$ cat config.mk
export PLATFORM = asap7
export DESIGN_NAME = mux_4to1
export DESIGN_NICKNAME = d
export VERILOG_FILES = /design/src/rtl/mux_4to1.sv
export SDC_FILE = /design/constraint.sdc
export NUM_CORES = 1
export LEC_CHECK = 0
export CAP_MARGIN = 0
export CORE_AREA = 1.5 1.5 5.6 5.8
export CORNER = BC
export CTS_CLUSTER_SIZE = 40
export DETAILED_ROUTE_END_ITERATION = 8
export DIE_AREA = 0 0 7.1 7.3
export DONT_BUFFER_PORTS = 1
export SLEW_MARGIN = 20
export SYNTH_ARGS = -nofsm -noshare
export SYNTH_HDL_FRONTEND = slang
export SYNTH_SLANG_ARGS = --single-unit
$ cat constraint.sdc
# times in ps, capacitances in fF
create_clock -name clk -period 110 [get_ports clk]
set_clock_uncertainty 20 [all_clocks]
set_input_delay 0 -clock clk [delete_from_list [all_inputs] [get_ports clk]]
set_output_delay 0 -clock clk [all_outputs]
set_load 3 [all_outputs]
$ cat src/rtl/mux_4to1.sv
// 4:1 data selector with optional output register.
// Also tracks the select code and flags when it changes.
module mux_4to1 #(
  parameter int WIDTH   = 1,
  parameter bit REG_OUT = 1
) (
  input  logic             clk,
  input  logic             rst,
  input  logic [WIDTH-1:0] a,
  input  logic [WIDTH-1:0] b,
  input  logic [WIDTH-1:0] c,
  input  logic [WIDTH-1:0] d,
  input  logic [1:0]       sel,
  output logic [WIDTH-1:0] mout,
  output logic [1:0]       sel_q,
  output logic             sel_chg
);

  logic [WIDTH-1:0] mux;

  // Unknown select propagates as X rather than falling back to a.
  always_comb begin
    mux = 'x;
    case (sel)
      2'b00:   mux = a;
      2'b01:   mux = b;
      2'b10:   mux = c;
      2'b11:   mux = d;
      default: mux = 'x;
    endcase
  end

  always_ff @(posedge clk or posedge rst) begin
    if (rst) begin
      sel_q   <= 2'b00;
      sel_chg <= 1'b0;
    end else begin
      sel_q   <= sel;
      sel_chg <= (sel != sel_q);
    end
  end

  if (REG_OUT) begin : g_reg
    logic [WIDTH-1:0] mout_q;

    always_ff @(posedge clk or posedge rst) begin
      if (rst) mout_q <= '0;
      else     mout_q <= mux;
    end

    assign mout = mout_q;
  end else begin : g_comb
    assign mout = mux;
  end

endmodule

$ cat asap7_excerpts/config.mk
# Excerpt of asap7/config.mk
# The design's config.mk overrides what is set with ?=.
export DONT_USE_CELLS          = *x1p*_ASAP7* *xp*_ASAP7*
export DONT_USE_CELLS          += SDF* ICG*
export MIN_ROUTING_LAYER       ?= M2
export MIN_CLK_ROUTING_LAYER   ?= M4
export MAX_ROUTING_LAYER       ?= M7
$ cat asap7_excerpts/tech.lef
# Excerpt of asap7/lef/asap7_tech_1x_201209.lef
LAYER M1
  TYPE ROUTING ;
  DIRECTION VERTICAL ;
  PITCH 0.036 ;
  WIDTH 0.018 ;
END M1
LAYER M2
  TYPE ROUTING ;
  DIRECTION HORIZONTAL ;
  WIDTH 0.018 ;
  PITCH 0.045 0.036 ;
END M2
LAYER M3
  TYPE ROUTING ;
  DIRECTION VERTICAL ;
  PITCH 0.036 ;
  WIDTH 0.018 ;
END M3
LAYER M4
  TYPE ROUTING ;
  DIRECTION HORIZONTAL ;
  PITCH 0.048 ;
  WIDTH 0.024 ;
END M4
LAYER M5
  TYPE ROUTING ;
  DIRECTION VERTICAL ;
  PITCH 0.048 ;
  WIDTH 0.024 ;
END M5
LAYER M6
  TYPE ROUTING ;
  DIRECTION HORIZONTAL ;
  PITCH 0.064 ;
  WIDTH 0.032 ;
END M6
LAYER M7
  TYPE ROUTING ;
  DIRECTION VERTICAL ;
  PITCH 0.064 ;
  WIDTH 0.032 ;
  TYPE ROUTING ;
  DIRECTION VERTICAL ;
END M7
# Excerpt of asap7/lef/asap7sc7p5t_28_R_1x_220121a.lef
SITE asap7sc7p5t
  CLASS CORE ;
  SIZE 0.054 BY 0.270 ;
END asap7sc7p5t
$ cat asap7_excerpts/setRC.tcl
# Excerpt of asap7/setRC.tcl
# kohm/um and fF/um, for estimates until the routed wires are extracted.
set_layer_rc -layer M2 -resistance 4.62311E-02 -capacitance 1.84542E-01
set_layer_rc -layer M3 -resistance 3.63251E-02 -capacitance 1.53955E-01
set_layer_rc -layer M4 -resistance 2.03083E-02 -capacitance 1.89434E-01
set_layer_rc -layer M5 -resistance 1.93005E-02 -capacitance 1.71593E-01
set_layer_rc -layer M6 -resistance 1.18619E-02 -capacitance 1.76146E-01
set_layer_rc -layer M7 -resistance 1.25311E-02 -capacitance 1.47030E-01
set_wire_rc -signal -resistance 3.23151E-02 -capacitance 1.73323E-01
set_wire_rc -clock -resistance 5.13971E-02 -capacitance 1.44549E-01
$ cat asap7_excerpts/cells.lib
/* Excerpt of the cell library that the flow read, with its values unchanged. It holds, for a
   selection of cell families, the type with the most instances after synthesis (run 1). Some cells
   of the worst setup path after synthesis (run 1) are included. Some of that path's arcs have their
   delay table, in full. Where several tables fit an arc's edges, the slowest sets its delay; tables
   that set no delay on this path are left out. Further tables are examples, with their first few
   index points only. All files have the units and conditions of the first. Other cells, attributes
   and tables are omitted. */
/* asap7/lib/NLDM/asap7sc7p5t_INVBUF_RVT_FF_nldm_220122.lib.gz */
library (asap7sc7p5t_INVBUF_RVT_FF_nldm_211120) {
  delay_model : table_lookup;
  capacitive_load_unit (1,ff);
  leakage_power_unit : "1pW";
  time_unit : "1ps";
  voltage_unit : "1V";
  nom_temperature : 0;
  nom_voltage : 0.77;
  operating_conditions (PVT_0P77V_0C) {
    process : 1;
    temperature : 0;
    voltage : 0.77;
  }
  power_lut_template (power_template_7x7_x1) {
    variable_1 : input_transition_time;
    variable_2 : total_output_net_capacitance;
  }
  cell (INVx1_ASAP7_75t_R) {
    area : 0.04374;
    leakage_power () {
      value : 32.6162;
    }
    pin (Y) {
      direction : output;
      function : "!A";
      max_capacitance : 46.08;
      internal_power () {
        related_pin : "A";
        rise_power (power_template_7x7_x1) {
          index_1 ("5, 10");
          index_2 ("0.72, 1.44");
          values ( \
            "0.156114, 0.160783", \
            "0.150311, 0.153121" \
          );
        }
      }
    }
    pin (A) {
      direction : input;
      capacitance : 0.683716;
    }
  }
}
/* asap7/lib/NLDM/asap7sc7p5t_OA_RVT_FF_nldm_211120.lib.gz */
library (asap7sc7p5t_OA_RVT_FF_nldm_211120) {
  cell (OA211x2_ASAP7_75t_R) {
    area : 0.11664;
    leakage_power () {
      value : 109.87;
    }
    pin (Y) {
      direction : output;
      function : "(A1 * B * C) + (A2 * B * C)";
      max_capacitance : 92.16;
    }
    pin (A1) {
      direction : input;
      capacitance : 0.541166;
    }
    pin (A2) {
      direction : input;
      capacitance : 0.570419;
    }
    pin (B) {
      direction : input;
      capacitance : 0.437017;
    }
    pin (C) {
      direction : input;
      capacitance : 0.447261;
    }
  }
}
/* asap7/lib/NLDM/asap7sc7p5t_SIMPLE_RVT_FF_nldm_211120.lib.gz */
library (asap7sc7p5t_SIMPLE_RVT_FF_nldm_250407) {
  lu_table_template (delay_template_7x7) {
    variable_1 : input_net_transition;
    variable_2 : total_output_net_capacitance;
  }
  cell (NAND2x1_ASAP7_75t_R) {
    area : 0.08748;
    cell_leakage_power : 73.0228;
    leakage_power () {
      value : 73.0228;
    }
    pin (Y) {
      direction : output;
      function : "(!A) + (!B)";
      max_capacitance : 46.08;
      timing () {
        related_pin : "A";
        timing_sense : negative_unate;
        timing_type : combinational;
        cell_rise (delay_template_7x7) {
          index_1 ("5, 10, 20, 40, 80, 160, 320");
          index_2 ("0.72, 1.44, 2.88, 5.76, 11.52, 23.04, 46.08");
          values ( \
            "7.75494, 9.7572, 13.6493, 21.2951, 36.4812, 66.7706, 127.311", \
            "9.39398, 11.4082, 15.3268, 23.0008, 38.2052, 68.507, 129.047", \
            "12.2943, 14.6909, 18.764, 26.4519, 41.6977, 72.0438, 132.584", \
            "16.4925, 19.5726, 24.8797, 33.49, 48.736, 79.0879, 139.679", \
            "22.6271, 26.6672, 33.6571, 44.9163, 62.784, 93.2773, 153.858", \
            "31.9254, 37.2873, 46.4897, 61.2265, 84.8613, 121.191, 182.38", \
            "47.13, 54.009, 65.6682, 85.2453, 116.418, 164.373, 238.201" \
          );
        }
      }
    }
    pin (A) {
      direction : input;
      capacitance : 1.07898;
    }
    pin (B) {
      direction : input;
      capacitance : 1.08055;
    }
  }
  cell (XOR2x2_ASAP7_75t_R) {
    area : 0.16038;
    cell_leakage_power : 157.72;
    leakage_power () {
      value : 157.72;
    }
    pin (Y) {
      direction : output;
      function : "(A * !B) + (!A * B)";
      max_capacitance : 92.16;
      timing () {
        related_pin : "A";
        timing_sense : positive_unate;
        timing_type : combinational;
        when : "!B";
        cell_fall (delay_template_7x7) {
          index_1 ("5, 10, 20, 40, 80, 160, 320");
          index_2 ("1.44, 2.88, 5.76, 11.52, 23.04, 46.08, 92.16");
          values ( \
            "18.7489, 21.3266, 25.5636, 32.9249, 46.6309, 73.4954, 126.992", \
            "20.2846, 22.86, 27.0952, 34.4645, 48.1726, 75.0396, 128.57", \
            "23.4707, 26.0325, 30.2648, 37.6291, 51.3328, 78.2185, 131.709", \
            "28.8609, 31.5017, 35.8033, 43.1942, 56.9436, 83.8125, 137.337", \
            "36.4853, 39.239, 43.6695, 51.2201, 65.0607, 91.9903, 145.508", \
            "47.3014, 50.3441, 55.0196, 62.7482, 76.6215, 103.519, 157.153", \
            "63.3813, 66.7317, 71.8856, 79.9796, 93.9777, 120.892, 174.429" \
          );
        }
      }
    }
    pin (A) {
      direction : input;
      capacitance : 0.995826;
    }
    pin (B) {
      direction : input;
      capacitance : 1.08174;
    }
  }
}
/* asap7/lib/NLDM/asap7sc7p5t_SEQ_RVT_FF_nldm_220123.lib */
library (asap7sc7p5t_SEQ_RVT_FF_nldm_220123) {
  lu_table_template (delay_template_7x7) {
    variable_1 : input_net_transition;
    variable_2 : total_output_net_capacitance;
  }
  power_lut_template (passive_power_template_7x1) {
    variable_1 : input_transition_time;
  }
  cell (DFFASRHQNx1_ASAP7_75t_R) {
    area : 0.37908;
    leakage_power () {
      value : 190.671;
    }
    pin (QN) {
      direction : output;
      function : "IQN";
      max_capacitance : 46.08;
      timing () {
        related_pin : "CLK";
        timing_sense : non_unate;
        timing_type : rising_edge;
        cell_fall (delay_template_7x7) {
          index_1 ("5, 10, 20, 40, 80, 160, 320");
          index_2 ("0.72, 1.44, 2.88, 5.76, 11.52, 23.04, 46.08");
          values ( \
            "36.5224, 40.4407, 46.7566, 56.3899, 71.9257, 99.6584, 153.253", \
            "38.0546, 41.9779, 48.2945, 57.9249, 73.4601, 101.169, 154.744", \
            "40.8568, 44.7739, 51.0991, 60.73, 76.2625, 103.966, 157.508", \
            "45.0069, 48.9207, 55.2367, 64.8754, 80.4174, 108.155, 161.747", \
            "50.5199, 54.4289, 60.7485, 70.3828, 85.9414, 113.695, 167.257", \
            "57.7569, 61.6462, 67.9493, 77.5765, 93.1119, 120.851, 174.49", \
            "66.8251, 70.6945, 76.9778, 86.5942, 102.135, 129.85, 183.41" \
          );
        }
      }
    }
    pin (CLK) {
      direction : input;
      capacitance : 0.503152;
      internal_power () {
        when : "(!D * !RESETN * !SETN * !QN)";
        rise_power (passive_power_template_7x1) {
          index_1 ("5, 10");
          values ( \
            "0.3345, 0.32966" \
          );
        }
      }
    }
    pin (D) {
      direction : input;
      capacitance : 0.623429;
    }
    pin (RESETN) {
      direction : input;
      capacitance : 0.802909;
    }
    pin (SETN) {
      direction : input;
      capacitance : 1.16446;
    }
    ff (IQN,IQNN) {
      clear : "!SETN";
      clocked_on : "CLK";
      next_state : "!D";
      preset : "!RESETN";
    }
  }
}
# Cells and area after synthesis (run 1), for the excerpt's cell types
synth_cells_by_type:
  columns: ["cell_type", "n", "total_area_um2"]
  rows:
  - ["INVx1", 8, 0.350]
  - ["DFFASRHQNx1", 4, 1.516]
  - ["NAND2x1", 3, 0.262]
  - ["XOR2x2", 2, 0.321]
  - ["OA211x2", 2, 0.233]
  - ["other types (2)", 2, 0.190]
  - ["all cells", 21, 2.872]

# Worst setup path after synthesis (run 1), arc by arc
# Ideal clock, no wire load.
synth_path_start:
  path_type: "register -> register"
  launch_clk_at_ps: 0.0
synth_arcs:
  columns: ["cell_type", "arc", "edge_in_out", "in_slew_ps", "fanout", "output_load_fF", "cell_delay_ps", "out_arrival_ps"]
  rows:
  - ["DFFASRHQNx1", "CLK->QN", "rise->fall", 0.0, 2, 1.68, 40.0, 40.0]
  - ["XOR2x2", "A->Y", "fall->fall", 20.3, 1, 1.05, 22.9, 62.8]
  - ["NAND2x1", "A->Y", "fall->rise", 7.6, 1, 0.62, 8.3, 71.2]
synth_capture:
  arrival_time_ps: 71.2
  required_time_ps: 75.1
  setup_slack_ps: 3.9

==> results.cfg, run 1 <==
[outcome]
status = complete, no violations

[finish]
final_util = 0.361
fillers = 92
final_common_cell = BUFx2
synthToLayoutAreaGrowth_pct = 106
antennaDiodeCount = 0
nNetsFinal = 62
layout_common_cells = BUFx2, INVx1, DFFASRHQNx1, TIEHIx1, NAND2x1
drive_gt1_frac = 0.635

[power]
power_per_cell_area_nw_per_um2 = 25600
p_comb_frac = 0.281
vdd_drop_max_mv = 3.87
p_sw_frac = 0.274
p_switching_mw = 0.0415
pwr-share-seq = 0.344
clkPwrFrac = 0.375
p_int_mw = 0.110
p_leak_nw = 2.66

[synthesis]
avgSynthCellArea_um2 = 0.137
ys_seq_area_frac = 0.528
ys_ff_latch = 4
synthTopCellsByArea = DFFASRHQNx1, INVx1, XOR2x2
yosysUniqueCellTypes = 7
synth_top_area_cell = DFFASRHQNx1
netlist_instances = 21
synth_top_area_share = 0.528
yosysWarnings = 1
syn_area_um2 = 2.87

[detailed_routing]
totalWireLength_um = 69
via_count = 261
wl_per_cell_um = 0.841
drt_iter0_markers = 2
dr.pass1.iters = 2
antenna_left = 0
viasPerCell = 3.18
drc_errors = 0

[sta]
timing.hold.ws_ps = 0.472
fin_ws_ps = 2.49
worst_pin_slew_ps = 24.0
rsz0062_at_grt = yes
slew_violations = 0
fin_crit_sh = 0.977
hold_viol = 0
tns_ps = 0
slew_headroom = 0.925
setup_viol = 0
fmax_mhz = 9300
fin_crit_ps = 108

[hold_path]
hold_path_class = input pin to async pin

[clock_tree]
cts_made_buffers = 3
cts.sinks = 4
clock_path_buffers = 2
cts_tree = done
cts-htree-levels = 1
clkLatencyLatePin_ps = 25
cts_root_buffer = BUFx2
clkTransAtPathRegs_ps = 7

[grt]
grt_pass1_vias = 304
grt_remaining_overflow = 0
grt_use_total = 0.0214
grt_max_degree = 6
grt_pass1_wl_um = 123

[setup_path]
r2r_end = sel_chg
crit_path_end_kind = flip-flop
critical_path_buf_inv_count = 0
critical_path.max_fanout = 2
slowest_stage = DFFASRHQNx1
r2r_cells = 2
r2r_setup_slack_ps = 2
required_ps = 102
critPathMaxStageDelay_ps = 43
r2r_start = sel_q[1]
worst_path_dominant_cell_family = flip-flops
path_class = flip-flop to flip-flop
critPathArrivalTime_ps = 99
path_cells = XOR2x2 -> NAND2x1
start_kind = flip-flop

[place]
place_congestion = 0.458
port-buffer-count = 0
pre_cts_ws_ps = 1.47
hpwlAfterDp_um = 47.1

[floorplanning]
fp.dieW_um = 7.10
die_h_um = 7.30
fp-row-count = 15
io_pins = 12
coreArea_um2 = 16.4
start_util = 0.175
die_area_um2 = 51.8

[flow_run]
maxCapViolCount = 0
-- per-layer routing --
metal,GRT usage,routed length (um),vias up
M6,0,0,0
M7,0,0,-
M4,0.00487,6,6
M5,0.0322,7,0
M1,-,-,116
M2,0.0372,29,123
M3,0.0340,26,16
-- per-stage QoR --
stage | cells | instance area [um^2] | total power, mW
3_5_place_dp | 54 | 3.88 | 0.0734
4_1_cts | 82 | 5.92 | 0.152
5_1_grt | 82 | 5.92 | 0.158
6_report | 82 | 5.92 | 0.151
3_3_place_gp | 54 | 3.88 | 0.0731
2_1_floorplan | 24 | 3.00 | 0.0720
-- worst reg2reg max path, delay by kind of cell, from the launching register on --
kind          cells  stage delay, ps
xor+xnor          1              22
simple gates      1               9
flops             1              43
-- power by group through the flow --
stage	clock, mW	sequential, mW	combinational, mW
detailed placement	0	0.0526	0.0207
global route	0.0610	0.0523	0.0451
finish	0.0568	0.0520	0.0425
CTS	0.0573	0.0520	0.0428
global placement	0	0.0526	0.0205
floorplan	0	0.0524	0.0196
-- sequential cells by signal, summed over array words and instances (netlist names) --
register	cells
sel_chg	1
sel_q	2
mout	1
-- cell usage after synthesis --
master and number:
XOR2x2 2, DFFASRHQNx1 4, NAND2x1 3, INVx1 8, TIEHIx1 1, OA211x2 2, NOR2x2 1
-- area by class of cell --
type,instances,area [um^2],area share
Inverter,8,0.350,0.0591
Clock buffer,3,0.219,0.0369
Timing Repair Buffer,25,1.82,0.308
Multi-Input combinational cell,8,0.962,0.163
Sequential cell,4,1.52,0.256
Tie cell,4,0.175,0.0296
Tap cell,30,0.875,0.148
-- worst max-delay path by stage --
stage              from       to  slack (ps)  cells past startpoint
2_1_floorplan  sel_q[1]  sel_chg           4                      2
6_report       sel_q[1]  sel_chg           2                      2
4_1_cts        sel_q[1]  sel_chg         0.9                      2
5_1_grt        sel_q[1]  sel_chg        -0.1                      2
3_3_place_gp   sel_q[1]  sel_chg           2                      2
3_5_place_dp   sel_q[1]  sel_chg           1                      2
-- repair_timing --
| item | 4_1_cts | 5_1_grt |
|---|---|---|
| resized for setup | 0 | 0 |
| endpoints found under the setup margin | 0 | 1 |
| endpoints found under the hold margin | 8 | 0 |
| setup buffers | 0 | 0 |
| hold buffers | 25 | 0 |
-- cell families after synthesis --
group           count (synthesis)  synth area share
buf+inv                         8             0.122
compound gates                  2            0.0812
simple gates                    4             0.142
flops                           4             0.528
xor+xnor                        2             0.112
other cells                     1            0.0152
Power figures use the tool's default switching activity.
==> inputs of run 2 (changes only) <==
Settings changed: CAP_MARGIN 0 to 40, HOLD_SLACK_MARGIN set to 12.0.
==> run 2 against run 1 <==
Net effect: core utilization grew 1.8 points; sequential share of layout area shrank 1.2 points; wire length increased by 7.2%; flip-flop and latch count unchanged; clock power about the same; non-clock buffer count up 4; combinational power is 8.9% higher; largest power group unchanged.
==> results.cfg, run 2 (synthesis gave the netlist of run 1 again) <==
[finish]
antennaDiodeCount = 0
drive_gt1_frac = 0.661
top_register = sel_q
layout_common_cells = BUFx2, INVx1, DFFASRHQNx1, TIEHIx1, NAND2x1
final_cell_area_um2 = 6.21
final_common_cell = BUFx2
final_util = 0.379
largest_register_ffs = 2
stdcell_count = 86
nNetsFinal = 66
synthToLayoutAreaGrowth_pct = 116

[power]
pwr-share-seq = 0.336
p_comb_frac = 0.299
power_per_cell_area_nw_per_um2 = 24900
p_leak_nw = 2.84
p_switching_mw = 0.0421
vdd_drop_max_mv = 3.84
p_int_mw = 0.113
clkPwrFrac = 0.365
p_sw_frac = 0.272

[sta]
fin_crit_sh = 0.984
fin_crit_ps = 108
slew_violations = 0
fmax_mhz = 9240
timing.hold.ws_ps = 12.4
setup_viol = 0
rsz0062_at_grt = yes
worst_pin_slew_ps = 24.1
slew_headroom = 0.925
hold_viol = 0

[clock_tree]
clkTransAtPathRegs_ps = 7
clkLatencyLatePin_ps = 25
cts_made_buffers = 3
cts.sinks = 4
cts-htree-levels = 1
clock_path_buffers = 2
cts_tree = done
cts_root_buffer = BUFx2
cts_resized = 0

[place]
port-buffer-count = 0
place_congestion = 0.458
postPlaceCellArea_um2 = 3.88
place_inst = 54
hpwlAfterDp_um = 47.1

[setup_path]
r2r_start = sel_q[1]
critPathArrivalTime_ps = 100
crit_path_end_kind = flip-flop
r2r_end = sel_chg
r2r_setup_slack_ps = 2
critPathMaxStageDelay_ps = 43
start_kind = flip-flop
slowest_stage = DFFASRHQNx1
critical_path.max_fanout = 2
required_ps = 101
r2r_cells = 2
path_class = flip-flop to flip-flop
path_cells = XOR2x2 -> NAND2x1

[grt]
grt_pass1_vias = 324
grt_pass1_wl_um = 123
grt_max_degree = 5
grt_use_total = 0.0211
grt_remaining_overflow = 0

[floorplanning]
coreArea_um2 = 16.4
start_util = 0.175
fp-row-count = 15
fp.dieW_um = 7.10
io_pins = 12
die_area_um2 = 51.8
die_h_um = 7.30

[detailed_routing]
via_count = 286
dr_wl_m4_um = 7
dr.pass1.iters = 2
viasPerCell = 3.33
totalWireLength_um = 74
drc_errors = 0
drt_iter0_markers = 6
wl_per_cell_um = 0.860
wl_m2_um = 28
wl_m3_um = 31
antenna_left = 0

[hold_path]
hold_path_class = input pin to async pin

[outcome]
status = complete, no violations

[flow_run]
maxCapViolCount = 0
-- run 2: power by group through the flow --
| stage | combinational [mW] | clock, mW | sequential, mW |
|---|---|---|---|
| detailed placement | 0.0207 | 0 | 0.0526 |
| global placement | 0.0205 | 0 | 0.0526 |
| finish | 0.0463 | 0.0565 | 0.0521 |
| global route | 0.0488 | 0.0602 | 0.0523 |
| floorplan | 0.0196 | 0 | 0.0524 |
| CTS | 0.0464 | 0.0573 | 0.0520 |
-- run 2: critical path, delay by kind of cell (launching register included) --
kind	cells	cell delay, ps
AND/OR/NAND/NOR	1	9
flip-flops	1	43
XOR/XNOR	1	23
-- run 2: worst max-delay path by stage --
| stage | startpoint | slack [ps] | to | cells past startpoint |
|---|---|---|---|---|
| finish | sel_q[1] | 2 | sel_chg | 2 |
| global route | sel_q[0] | -0.9 | sel_chg | 2 |
| CTS | sel_q[1] | 0.9 | sel_chg | 2 |
| detailed placement | sel_q[1] | 1 | sel_chg | 2 |
| global placement | sel_q[1] | 2 | sel_chg | 2 |
| floorplan | sel_q[1] | 4 | sel_chg | 2 |
-- run 2: layout make-up --
type	instances	area, um^2
sequential	4	1.52
tie	4	0.175
tap	30	0.875
multi-input combinational	8	0.962
clock buffer	3	0.219
fill	84	10.2
inverter	8	0.350
timing repair buffer	29	2.11
-- run 2: what timing repair did --
action                     4_1_cts  5_1_grt
hold endpoints to repair         8        0
hold buffers                    29        0
setup endpoints to repair        0        1
setup buffers                    0        0
-- run 2: layer usage --
layer  track usage  vias to the layer above  part of all wire
M3          0.0366                       18              0.42
M1               -                      124                 -
M2          0.0351                      138              0.38
M4         0.00487                        6             0.095
M7               0                        -                 0
M6               0                        0                 0
M5          0.0297                        0             0.081
-- run 2: through the flow --
stage | setup TNS [ps] | power, mW | worst slack, ps
after floorplan | 0 | 0.0720 | 3.95
after global placement | 0 | 0.0731 | 1.99
after detailed placement | 0 | 0.0734 | 1.47
after CTS | 0 | 0.156 | 0.934
after global routing | -1.12 | 0.161 | -0.881
final | 0 | 0.155 | 1.74
==> inputs of run 3 (changes only) <==
Settings changed: PLACE_DENSITY set to 0.41.
==> run 3 against run 2 <==
Net effect: core utilization unchanged; die area unchanged; final cell count stayed put; critical path depth stayed put; power rose by 0.28%; flip-flop and latch count unchanged; combinational power hardly changed; clock power about the same; global-route usage barely moved; largest cell class unchanged.
==> results.cfg, run 3 (synthesis gave the netlist of run 1 again) <==
[place]
place_inst = 54
hpwlAfterDp_um = 48
place_congestion = 0.485
postPlaceCellArea_um2 = 3.88
port-buffer-count = 0

[power]
p_leak_nw = 2.84
power_per_cell_area_nw_per_um2 = 25000
vdd_drop_max_mv = 4.39

[sta]
fin_crit_sh = 0.986
fin_crit_ps = 108
worst_pin_slew_ps = 24.5
slew_headroom = 0.924
slew_violations = 0
setup_viol = 0
hold_viol = 0
rsz0062_at_grt = yes
fmax_mhz = 9220

[grt]
grt_max_degree = 5
grt_pass1_wl_um = 127
grt_pass1_vias = 292
grt_remaining_overflow = 0
grt_use_total = 0.0208

[detailed_routing]
totalWireLength_um = 75
viasPerCell = 3.35
dr.pass1.iters = 2
drt_iter0_markers = 1
wl_per_cell_um = 0.872
drc_errors = 0
via_count = 288
antenna_left = 0

[hold_path]
hold_path_class = input pin to async pin

[clock_tree]
clkLatencyLatePin_ps = 25
cts-htree-levels = 1
clock_path_buffers = 2
cts_tree = done
cts.sinks = 4
cts_root_buffer = BUFx2
clkTransAtPathRegs_ps = 7
cts_made_buffers = 3

[finish]
nNetsFinal = 66
antennaDiodeCount = 0
stdcell_count = 86
top_register = sel_q
final_common_cell = BUFx2
drive_gt1_frac = 0.661
largest_register_ffs = 2
layout_common_cells = BUFx2, INVx1, DFFASRHQNx1, TIEHIx1, NAND2x1
final_cell_area_um2 = 6.21
synthToLayoutAreaGrowth_pct = 116

[setup_path]
start_kind = flip-flop
path_class = flip-flop to flip-flop
required_ps = 102
critPathArrivalTime_ps = 100
critical_path_buf_inv_count = 0
worst_path_dominant_cell_family = flip-flops
path_cells = XOR2x2 -> NAND2x1
critPathMaxStageDelay_ps = 43
slowest_stage = DFFASRHQNx1
critical_path.max_fanout = 2
crit_path_end_kind = flip-flop

[floorplanning]
fp-row-count = 15
start_util = 0.175
coreArea_um2 = 16.4
fp.dieW_um = 7.10
die_h_um = 7.30
io_pins = 12
die_area_um2 = 51.8

[flow_run]
maxCapViolCount = 0

[outcome]
status = complete, no violations
[run 3: area by class of cell]
| type | count | area [um^2] |
|---|---|---|
| Inverter | 8 | 0.350 |
| Tap cell | 30 | 0.875 |
| Fill cell | 92 | 10.2 |
| Sequential cell | 4 | 1.52 |
| Clock buffer | 3 | 0.219 |
| Multi-Input combinational cell | 8 | 0.962 |
| Timing Repair Buffer | 29 | 2.11 |
| Tie cell | 4 | 0.175 |
[run 3: power breakdown]
group	leakage [nW]	internal, mW	switching [mW]
Sequential	0.484	0.0502	0.00183
Clock	0.130	0.0358	0.0210
Combinational	2.22	0.0267	0.0197
Total	2.84	0.113	0.0425
[run 3: metrics by stage]
step | total power, mW | setup TNS, ps | setup slack (ps) | hold WS, ps | util
floorplan | 0.0720 | 0 | 3.95 | -30.0 | -
global placement | 0.0732 | 0 | 2.51 | -29.6 | 0.236
detailed placement | 0.0735 | 0 | 2.15 | -29.6 | 0.236
CTS | 0.156 | 0 | 1.37 | 12.7 | 0.379
global route | 0.162 | -3.33 | -1.69 | 14.0 | 0.379
finish | 0.155 | 0 | 1.55 | 12.3 | 0.379
[run 3: timing repair]
action | CTS | global route
endpoints found under the hold margin | 8 | 0
hold buffers | 29 | 0
setup endpoints to repair | 0 | 2
resized for setup | 0 | 0
setup buffers | 0 | 0
[run 3: routing by layer]
| layer | track usage | wire [um] | vias to the layer above |
|---|---|---|---|
| M5 | 0.0204 | 4 | 0 |
| M6 | 0 | 0 | 0 |
| M7 | 0 | 0 | - |
| M1 | - | - | 124 |
| M2 | 0.0309 | 27 | 144 |
| M4 | 0.00811 | 6 | 5 |
| M3 | 0.0435 | 36 | 15 |
[run 3: path summary, 6_finish.rpt]
path / start / endpoint / slack [ps] / cells after the start
setup / recovery: sel_q[1] / sel_chg / 2 / 2
hold / removal: rst / sel_chg / 12 / 7
setup reg to reg: sel_q[1] / sel_chg / 2 / 2
hold reg to reg: sel_q[1] / sel_chg / 34 / 2
max in group asynchronous: rst / sel_q[0] / 45 / 7
min in group clk: sel[0] / mout / 14 / 6
[run 3: worst register-to-register path, stage delays in order (launching register included)]
cell and delay, ps:
DFFASRHQNx1 43, XOR2x2 23, NAND2x1 9
